==> config.mk <==
export PLATFORM = asap7
export DESIGN_NAME = div_unit_mc
export DESIGN_NICKNAME = d
export VERILOG_FILES = /design/src/rtl/div_unit_mc.sv
export SDC_FILE = /design/constraint.sdc
export NUM_CORES = 1
export LEC_CHECK = 0
export BUFFER_PORTS_ARGS = -buffer_cell BUFx4_ASAP7_75t_R
export CAP_MARGIN = 30
export CORE_MARGIN = 0.5
export CORE_UTILIZATION = 62
export CORNER = BC
export DETAILED_ROUTE_END_ITERATION = 10
export GPL_TIMING_DRIVEN = 0
export HOLD_SLACK_MARGIN = 8.0
export PLACE_DENSITY = 0.82
export SYNTH_ARGS = -nofsm -noshare
export SYNTH_HDL_FRONTEND = slang
export SYNTH_SLANG_ARGS = --single-unit
export TNS_END_PERCENT = 50
==> constraint.sdc <==
# times in ps, capacitances in fF
create_clock -name clk -period 470 [get_ports clk]
set_input_delay 94 -clock clk [delete_from_list [all_inputs] [get_ports clk]]
set_output_delay 94 -clock clk [all_outputs]
set_load 0.5 [all_outputs]
==> src/rtl/div_unit_mc.sv <==
// rtl/div_unit_mc.sv - multi-cycle radix-2 restoring RV32M divider (DIV/DIVU/REM/REMU)
module div_unit_mc #(
    parameter int WIDTH = 32,
    parameter int CNT_W = 6
) (
    input  logic             clk,
    input  logic             rst,
    input  logic             start,
    input  logic [1:0]       op,
    input  logic [WIDTH-1:0] a,
    input  logic [WIDTH-1:0] b,
    input  logic             flush,
    output logic             busy,
    output logic             done,
    output logic             stall,
    output logic [WIDTH-1:0] result
);

    typedef enum logic [1:0] {IDLE, CALC, FIX, DONE} state_t;

    localparam logic [WIDTH-1:0] MIN_NEG = {1'b1, {(WIDTH-1){1'b0}}};

    state_t           state_q, state_d;
    logic [CNT_W-1:0] count_q, count_d;
    logic [WIDTH-1:0] rem_q, rem_d;
    logic [WIDTH-1:0] quot_q, quot_d;
    logic [WIDTH-1:0] dvsr_q, dvsr_d;
    logic [WIDTH-1:0] a_q, a_d;
    logic [WIDTH-1:0] result_q, result_d;
    logic             qneg_q, qneg_d;
    logic             rneg_q, rneg_d;
    logic             rem_sel_q, rem_sel_d;
    logic             b_zero_q, b_zero_d;
    logic             ovf_q, ovf_d;

    logic             a_neg, b_neg;
    logic [WIDTH-1:0] a_abs, b_abs;
    logic [WIDTH:0]   rem_sh;
    logic [WIDTH+1:0] diff;
    logic [WIDTH-1:0] quot_fix, rem_fix;
    logic             last_iter;

    always_comb begin
        a_neg     = ~op[0] & a[WIDTH-1];
        b_neg     = ~op[0] & b[WIDTH-1];
        a_abs     = a_neg ? (~a + WIDTH'(1)) : a;
        b_abs     = b_neg ? (~b + WIDTH'(1)) : b;
        // Shifted partial remainder can reach 2*divisor-1, so one extra bit plus a borrow bit
        rem_sh    = {rem_q, quot_q[WIDTH-1]};
        diff      = {1'b0, rem_sh} - {2'b00, dvsr_q};
        quot_fix  = qneg_q ? (~quot_q + WIDTH'(1)) : quot_q;
        rem_fix   = rneg_q ? (~rem_q + WIDTH'(1)) : rem_q;
        last_iter = (count_q == CNT_W'(WIDTH-1));
    end

    always_comb begin
        state_d   = state_q;
        count_d   = count_q;
        rem_d     = rem_q;
        quot_d    = quot_q;
        dvsr_d    = dvsr_q;
        a_d       = a_q;
        result_d  = result_q;
        qneg_d    = qneg_q;
        rneg_d    = rneg_q;
        rem_sel_d = rem_sel_q;
        b_zero_d  = b_zero_q;
        ovf_d     = ovf_q;
        case (state_q)
            IDLE: begin
                if (start && !flush) begin
                    state_d   = CALC;
                    count_d   = '0;
                    rem_d     = '0;
                    quot_d    = a_abs;
                    dvsr_d    = b_abs;
                    a_d       = a;
                    qneg_d    = a_neg ^ b_neg;
                    rneg_d    = a_neg;
                    rem_sel_d = op[1];
                    b_zero_d  = (b == '0);
                    ovf_d     = ~op[0] & (a == MIN_NEG) & (&b);
                end
            end
            CALC: begin
                if (flush) begin
                    state_d = IDLE;
                end else begin
                    if (!diff[WIDTH+1]) begin
                        rem_d  = diff[WIDTH-1:0];
                        quot_d = {quot_q[WIDTH-2:0], 1'b1};
                    end else begin
                        rem_d  = rem_sh[WIDTH-1:0];
                        quot_d = {quot_q[WIDTH-2:0], 1'b0};
                    end
                    count_d = count_q + CNT_W'(1);
                    if (last_iter) begin
                        state_d = FIX;
                    end
                end
            end
            FIX: begin
                if (flush) begin
                    state_d = IDLE;
                end else begin
                    state_d = DONE;
                    if (b_zero_q) begin
                        result_d = rem_sel_q ? a_q : '1;
                    end else if (ovf_q) begin
                        result_d = rem_sel_q ? '0 : MIN_NEG;
                    end else begin
                        result_d = rem_sel_q ? rem_fix : quot_fix;
                    end
                end
            end
            default: begin
                state_d = IDLE;
            end
        endcase
    end

    always_ff @(posedge clk) begin
        if (rst) begin
            state_q   <= IDLE;
            count_q   <= '0;
            rem_q     <= '0;
            quot_q    <= '0;
            dvsr_q    <= '0;
            a_q       <= '0;
            result_q  <= '0;
            qneg_q    <= 1'b0;
            rneg_q    <= 1'b0;
            rem_sel_q <= 1'b0;
            b_zero_q  <= 1'b0;
            ovf_q     <= 1'b0;
        end else begin
            state_q   <= state_d;
            count_q   <= count_d;
            rem_q     <= rem_d;
            quot_q    <= quot_d;
            dvsr_q    <= dvsr_d;
            a_q       <= a_d;
            result_q  <= result_d;
            qneg_q    <= qneg_d;
            rneg_q    <= rneg_d;
            rem_sel_q <= rem_sel_d;
            b_zero_q  <= b_zero_d;
            ovf_q     <= ovf_d;
        end
    end

    assign busy   = (state_q == CALC) || (state_q == FIX);
    assign done   = (state_q == DONE);
    assign stall  = ((state_q == IDLE) && start && !flush) || busy;
    assign result = result_q;

endmodule

==> metrics.cfg, run 1 <==
[setup_path]
cp_slowest_stage_delay_ps = 48
worstPathMaxFanout = 8
path_class = primary input to register
crit_slowest_cell = OR5x2
start_kind = primary input
crit_path_end_kind = register
path_buf_inv = 2
cp_cell_sequence = BUFx4 -> OR5x1 -> OR4x2 -> OR5x2 -> OR4x2 -> OR5x1 -> BUFx3 -> OR3x2 -> OR3x2 -> AND2x4 -> XNOR2x1 -> AOI21x1
crit_family = simple AND/OR/NAND/NOR gates
cp.required_ps = 521
arrival_ps = 436

[die]
io-pin-count = 105
die_height_um = 18.9
placementRows = 66
core_um2 = 318
dieArea_um2 = 357
initial_core_util_pct = 62.6
die_w_um = 18.9

[final_layout]
num-fill-cells = 1739
finalNonFillerCells = 1874
fin_area_um2 = 220
n_antenna_cell = 0
drive_gt1_share_pct = 46.3
area_delta_synth_final_pct = 10.7
final_util_pct = 69.3
nNetsFinal = 1800

[job]
drv_cap = 0

[placement]
port-buffer-count = 103
dp_cells = 1842
dp_slack_ps = 22.4
gp_congestion = 0.683
place_hpwl_um = 4170
placed_cell_area_um2 = 213

[routing]
drc_errors = 0
wl_per_cell_um = 2.77
routed_wl_um = 5190
vias = 16300
detail_route.first_pass.iterations = 6
via_per_inst = 8.71
antenna_left = 0
drtIter0Drc = 383

[logic_synthesis]
synth-seq-cells = 173
seq_area_frac_synth_pct = 25.4
syn_nets = 1678
synth_cell_types = 43
yosysWarningCount = 1
netlist_area_um2 = 199
syn_avg_cell_area_um2 = 0.124
synth-main-ff-cell = DFFHQNx1
async_flop_share_pct = 0
synth_cells = 1607

[clock_tree]
postCtsResizedCells = 0
cts-root-buf = BUFx4
clock_sinks = 173
cts_tree = built
path_clk_slew_ps = 17
cts_setup_buffers = 0
clk_latency_ps = 66
cts.path.max_buffers = 2
numCtsBuffers = 17
h-tree-depth = 4
postCtsHoldBufs = 0

[power_and_ir_drop]
p_per_area_nw_per_um2 = 7490
max-vdd-ir-drop_v = 0.00362
finalPower_mw = 1.65
leakagePower_nw = 162

[global_route]
track_usage_pct = 17.2
grt_start_max_net_pins = 17
grt_pass1_vias = 14000
grt_first_pass_wirelength_um = 7650
grt_overflow = 0

[sta]
finalHoldViolCount = 0
period_share_pct = 81.8
clock_skew_ps = 4.56
setup_ws_ps = 85.5
min_period_ps = 385
fmax_mhz = 2600
slew_violations = 0
tns_ps = 0
slew_headroom_pct = 78.6
setup_violations = 0
worst_slew_pin_slew_ps = 68.6
holdWs_ps = 40.8
grt_setup_unrepaired = false

[run_status]
outcome = finished clean

[min_path]
hold_class = register to register

-- flip-flops by register name (all words and copies together) (netlist names) --
name and cells:
rem_sel_q 1, b_zero_q 1, rneg_q 1, quot_q 32, a_q 32, result 32, dvsr_q 32, ovf_q 1
state_q 2, qneg_q 1, count_q 6, rem_q 32
-- cell families after synthesis --
logic type | share of synthesized area (%)
xor gates and xnor gates | 14.5
DFF | 25.4
and+or+nand+nor | 23.8
adders and majority gates | 1.09
AOI/OAI and AO/OA | 28.5
buffers and inverters | 6.74
-- Yosys cell counts (all sizes together) (19+ instances only) --
cell    number  share of area [%]
AOI211      24                2.1
OA211      131                7.7
XNOR2      137                 11
OA21        79                4.1
INV        104                2.3
AOI21       30                1.8
AO221       26                1.9
DFFHQN     173                 25
OR2         24                1.1
NAND2      138                6.1
BUF        119                4.5
XOR2        43                3.5
AND4        19               0.98
NOR2        44                1.9
AND3        84                3.7
AND2       102                4.5
AO32        32                1.9
OAI21       24                1.4
OR3         70                3.2
AO21       121                5.3
-- routing by layer --
metal,part of all wire [%],vias to the layer above,track usage [%],wire [um]
M1,-,5949,-,-
M4,14,142,4.18,739
M3,47,1408,34.0,2450
M2,37,8823,42.5,1900
M7,0,-,0,0
M6,0.058,0,0,3
M5,1.7,4,2.56,90
-- where the power goes --
part,total (mW),switching [mW],internal (mW)
Sequential,0.620,0.0338,0.587
Clock,0.592,0.244,0.348
Combinational,0.434,0.205,0.230
Total,1.65,0.483,1.16
-- final timing paths --
| kind | from | endpoint | slack (ps) | depth (start not counted) |
|---|---|---|---|---|
| setup / recovery | b[3] | dvsr_q[30] | 85 | 12 |
| hold / removal | result[25] | result[25] | 41 | 1 |
| setup reg to reg | rem_q[3] | result[28] | 120 | 11 |
| hold reg to reg | result[25] | result[25] | 41 | 1 |
-- cells in the final DEF, fill, tap and decap left out, types with 8 or more instances in the layout --
master	netlist	final
BUFx10	0	16
NOR2x1	44	44
AOI21x1	30	30
AND3x1	84	84
AND5x1	14	14
XOR2x2	43	43
OA21x2	79	79
OA211x2	131	131
AO21x1	121	121
NAND2x1	138	138
OR5x1	8	8
OR4x1	13	13
OR2x2	24	24
AO221x1	26	26
AO32x1	32	32
OAI21x1	24	24
DFFHQNx1	173	173
AOI211x1	24	24
BUFx2	115	115
MAJx2	15	15
XNOR2x2	136	136
AO22x1	10	10
BUFx4	0	104
AND2x2	101	101
OR3x1	62	62
AND4x1	19	19
INVx1	104	104
-- cell type report --
class / count / area, um^2 / share of cell area [%]
plain buffers: 119 / 8.85 / 4.02
repair buffers: 103 / 10.5 / 4.78
clock inverters: 9 / 1.53 / 0.696
inverters: 104 / 4.55 / 2.07
flip-flops and latches: 173 / 50.4 / 22.9
clock buffers: 23 / 5.47 / 2.48
well taps: 132 / 3.85 / 1.75
multi-input cells: 1211 / 135 / 61.3
No activity file was read; power rests on OpenSTA's default activity.
==> run 2: changes to the inputs <==
- CORE_UTILIZATION: 62 -> 56
- PLACE_DENSITY: 0.82 -> 0.79
- clock period: 470 -> 310 ps (I/O delays scaled with it)
==> metrics.cfg, run 2 (synthesis gave the netlist of run 1 again) <==
[run_status]
outcome = finished, violations left
violations = negative setup slack

[power_and_ir_drop]
leakagePower_nw = 172  ; +5.8%
p_seq_share_pct = 37.0  ; -0.7 points
p_per_area_nw_per_um2 = 11300  ; +50%
finalPower_mw = 2.54  ; +54%
pwr-share-clk_pct = 36.3  ; +0.3 points
swShare_pct = 28.4  ; -0.86 points
p_int_mw = 1.82  ; +56%
max-vdd-ir-drop_v = 0.00456  ; +26%
p_sw_mw = 0.723  ; +50%
combPwrFrac_pct = 26.7  ; +0.3 points

[setup_path]
cp_cell_sequence = BUFx4 -> OR5x1 -> OR5x1 -> OR3x2 -> OR5x1 -> OR3x1 -> BUFx3 -> OR3x1 -> AND3x1 -> OR4x1 -> OA21x2 -> NOR2x1
reg2reg_from = rem_q[18]
cp.required_ps = 362  ; -160 ps
path_class = primary input to register
start_kind = primary input
crit_start = a[3]
crit_path_end_kind = register
critPathMostFrequentCell = OR5x1
arrival_ps = 363  ; -73 ps
worstPathMaxFanout = 9  ; +1
crit_slowest_cell = OR5x1
cp_slowest_stage_delay_ps = 41  ; -7 ps

[final_layout]
num-fill-cells = 1791  ; +3.0%
layout_commonest_cell = DFFHQNx1
final_cell_mix = DFFHQNx1 (159), NAND2x1 (138), XNOR2x2 (136)
n_antenna_cell = 0  ; unchanged
drive_gt1_share_pct = 49.4  ; +3.1 points
area_delta_synth_final_pct = 13.6
nNetsFinal = 1841  ; +2.3%

[min_path]
hold_class = primary input to register
holdCritStartpoint = b[30]

[job]
drv_cap = 0  ; unchanged

[die]
core_um2 = 350  ; +10%
dieArea_um2 = 394  ; +10%
io-pin-count = 105  ; unchanged
die_w_um = 19.8  ; +4.9%
die_height_um = 19.8  ; +4.9%
placementRows = 69  ; +4.5%
initial_core_util_pct = 56.8  ; -5.8 points

[routing]
routed_wl_um = 5360  ; +3.4%
detail_route.first_pass.iterations = 4  ; -2
antenna_left = 0  ; unchanged
drc_errors = 0  ; unchanged
vias = 16500  ; +0.85%
wl_per_cell_um = 2.79  ; +0.83%
drtIter0Drc = 471  ; +23%
via_per_inst = 8.57  ; -1.6%

[sta]
setup_ws_ps = -1.60  ; -87.1 ps
period_share_pct = 101
finalHoldViolCount = 0  ; unchanged
setup_violations = 1  ; +1
slew_violations = 0  ; unchanged
worst_slew_pin_slew_ps = 67.6  ; -0.975 ps
fmax_mhz = 3210
clock_skew_ps = 5.49  ; +0.935 ps
grt_setup_unrepaired = true
min_period_ps = 312
slew_headroom_pct = 78.9  ; +0.30 points

[placement]
place_hpwl_um = 4200  ; +0.72%
port-buffer-count = 103  ; unchanged
gp_congestion = 0.674  ; -1.4%
dp_slack_ps = -91.5  ; -114 ps

[clock_tree]
cts_tree = built
cts.path.max_buffers = 2  ; unchanged
path_clk_slew_ps = 14  ; -3 ps
clock_sinks = 173  ; unchanged
cts-root-buf = BUFx4
numCtsBuffers = 17  ; unchanged
h-tree-depth = 4  ; unchanged
clk_latency_ps = 66  ; about the same

[global_route]
grt_first_pass_wirelength_um = 7840  ; +2.5%
grt_overflow = 0  ; unchanged
grt_pass1_vias = 14200  ; +1.8%
grt_start_max_net_pins = 17  ; unchanged
track_usage_pct = 16.3  ; -0.88 points

## run 2: area by class of cell
cell class	count	area [um^2]	share of cell area [%]
buffer	119	9.27	4.11
clock buffer	26	6.01	2.66
clock inverter	6	0.598	0.265
inverter	104	4.61	2.04
multi-input combinational	1211	136	60.4
sequential	173	50.7	22.4
tap	138	4.02	1.78
timing repair buffer	144	14.2	6.30
## run 2: metal layers
metal | GRT usage (%) | vias up | routed length [um]
M7 | 0 | - | 0
M6 | 0.642 | 0 | 9
M5 | 2.67 | 4 | 100
M4 | 4.17 | 139 | 753
M3 | 32.3 | 1457 | 2560
M2 | 39.7 | 8832 | 1940
M1 | - | 6032 | -
## run 2: worst max-delay path: cells and delay by family
family,cells,cell delay [ps]
AOI/OAI and AO/OA,1,14
buffers and inverters,2,40
and+or+nand+nor,9,243
## run 2: repair_timing
action,CTS,global route
setup endpoints to repair,39,24
setup buffers,20,21
pin swaps,7,19
resized for setup,41,14
hold buffers,0,0
## run 2: final timing paths
kind                            slack (ps)  depth (start not counted)          to
worst min register to register          41                          1   result[9]
worst min-delay path                    21                          3  dvsr_q[30]
worst max register to register           3                         11   rem_q[21]
worst max-delay path                    -2                         12  quot_q[29]
## run 2: through the flow
stage               instances  instance area (um^2)  utilization (%)  hold slack, ps  TNS [ps]
finish                   1921                   226             64.5            20.9     -1.60
global placement         1848                   213             60.9            40.6     -1736
global route             1921                   226             64.5            18.5     -3.02
detailed placement       1848                   213             60.9            40.4     -1810
floorplan                1607                   199                -            39.0      -571
CTS                      1900                   223             63.8            18.5         0
## run 2: power by group through the flow
stage / clock network (mW) / registers, mW / logic [mW]
2_1_floorplan: 0 / 0.954 / 0.537
3_3_place_gp: 0 / 0.965 / 0.644
3_5_place_dp: 0 / 0.966 / 0.649
4_1_cts: 0.922 / 0.940 / 0.660
5_1_grt: 0.946 / 0.942 / 0.695
6_report: 0.922 / 0.941 / 0.678
==> run 3: changes to the inputs <==
- BUFFER_PORTS_ARGS: -buffer_cell BUFx4_ASAP7_75t_R -> -buffer_cell BUFx2_ASAP7_75t_R
==> metrics.cfg, run 3 (synthesis gave the netlist of run 1 again) <==
[run_status]
outcome = finished clean

[clock_tree]
clock_sinks = 173  ; unchanged
path_clk_slew_ps = 17  ; +3 ps
clk_latency_ps = 68  ; +2 ps
postCtsHoldBufs = 0  ; unchanged
numCtsBuffers = 17  ; unchanged
cts_tree = built
cts.path.max_buffers = 2  ; unchanged
h-tree-depth = 4  ; unchanged
cts-root-buf = BUFx4

[sta]
setup_ws_ps = 0.303  ; +1.90 ps
finalHoldViolCount = 0  ; unchanged
worst_slew_pin_slew_ps = 69.1  ; +1.51 ps
period_share_pct = 99.9  ; -0.61 points
fmax_mhz = 3230  ; +0.61%
slew_headroom_pct = 78.4  ; -0.47 points
slew_violations = 0  ; unchanged
min_period_ps = 310  ; -1.90 ps
clock_skew_ps = 5.20  ; -0.293 ps
setup_violations = 0  ; -1
grt_setup_unrepaired = true
holdWs_ps = 17.2  ; -3.66 ps

[die]
io-pin-count = 105  ; unchanged
initial_core_util_pct = 56.8  ; unchanged
core_um2 = 350  ; unchanged
die_w_um = 19.8  ; unchanged
dieArea_um2 = 394  ; unchanged
die_height_um = 19.8  ; unchanged
placementRows = 69  ; unchanged

[final_layout]
finalNonFillerCells = 1909  ; -0.62%
drive_gt1_share_pct = 49.0  ; -0.46 points
num-fill-cells = 1908  ; +6.5%
n_antenna_cell = 0  ; unchanged
final_cell_mix = BUFx2 (207), DFFHQNx1 (161), NAND2x1 (138)
area_delta_synth_final_pct = 11.2
nNetsFinal = 1831  ; -0.54%
layout_commonest_cell = BUFx2

[routing]
routed_wl_um = 5350  ; -0.26%
vias = 16500  ; +0.19%
via_per_inst = 8.64  ; +0.82%
drtIter0Drc = 444  ; -5.7%
m2Wirelength_um = 1950  ; +0.21%
wl_per_cell_um = 2.80  ; +0.37%
drc_errors = 0  ; unchanged
antenna_left = 0  ; unchanged
routed-wl-m3_um = 2500  ; -2.1%
detail_route.first_pass.iterations = 4  ; unchanged
dr_wl_m4_um = 752  ; -0.13%

[power_and_ir_drop]
leakagePower_nw = 166  ; -3.5%
max-vdd-ir-drop_v = 0.00522  ; +15%
p_per_area_nw_per_um2 = 11100  ; -1.4%

[setup_path]
path_class = primary input to register
start_kind = primary input
worstPathMaxFanout = 9  ; unchanged
cp.required_ps = 362  ; about the same
cp_cell_sequence = BUFx2 -> OR5x1 -> OR5x1 -> OR3x2 -> OR5x1 -> OR3x1 -> BUFx6f -> OR3x1 -> AND3x1 -> OR4x1 -> OA21x2 -> NOR2x1
crit_path_end_kind = register
path_buf_inv = 2  ; unchanged
arrival_ps = 362  ; about the same
cp_slowest_stage_delay_ps = 43  ; about the same
crit_slowest_cell = OR5x1
critPathMostFrequentCell = OR5x1
crit_family = simple AND/OR/NAND/NOR gates

[global_route]
grt_start_max_net_pins = 17  ; unchanged
grt_pass1_vias = 14100  ; -0.67%
grt_overflow = 0  ; unchanged
track_usage_pct = 16.2  ; -0.069 points
grt_first_pass_wirelength_um = 7820  ; -0.20%

[placement]
dp_cells = 1848  ; unchanged
port-buffer-count = 103  ; unchanged
place_hpwl_um = 4200  ; about the same
gp_congestion = 0.689  ; +2.2%
dp_slack_ps = -89.6  ; +1.96 ps

[min_path]
hold_class = primary input to register

[job]
drv_cap = 0  ; unchanged

run 3: path summary, 6_finish.rpt:
path         startpoint         end  slack [ps]  depth (start not counted)
min               a[18]     a_q[18]          17                          2
max reg2reg   quot_q[3]  result[24]           3                         11
min reg2reg  result[22]  result[22]          41                          1
max                a[3]  quot_q[29]         0.3                         12
run 3: layer usage:
layer	vias up	share of wire, %	GRT usage (%)
M1	6009	-	-
M2	8900	36	39.8
M3	1404	47	31.3
M4	174	14	5.05
M5	9	2.6	2.95
M6	0	0.13	0
M7	-	0	0
run 3: repair_timing:
action / in CTS / in global routing
gates resized for setup: 36 / 15
setup endpoints to repair: 39 / 22
endpoints found under the hold margin: 0 / 0
cloned: 0 / 0
pin swaps: 6 / 8
setup buffers: 16 / 15
run 3: area by class of cell:
class	instances	area (um^2)	share of cell area [%]
Inverter	104	4.62	2.09
Timing Repair Buffer	134	10.2	4.62
Clock inverter	5	0.437	0.198
Tap cell	138	4.02	1.82
Sequential cell	173	50.6	22.9
Clock buffer	25	5.50	2.49
Buffer	119	9.27	4.20
Multi-Input combinational cell	1211	136	61.7
run 3: through the flow:
step | TNS, ps | cell area (um^2) | power [mW] | utilization, %
6_report | 0 | 221 | 2.45 | 63.1
5_1_grt | -2.92 | 221 | 2.49 | 63.1
3_5_place_dp | -1797 | 210 | 1.60 | 60.1
4_1_cts | 0 | 219 | 2.44 | 62.6
2_1_floorplan | -571 | 199 | 1.49 | -
3_3_place_gp | -1702 | 210 | 1.60 | 60.1
run 3: where the power goes:
group	internal (mW)	total [mW]	switching [mW]
sequential	0.890	0.942	0.0513
clock	0.510	0.852	0.342
combinational	0.344	0.659	0.314
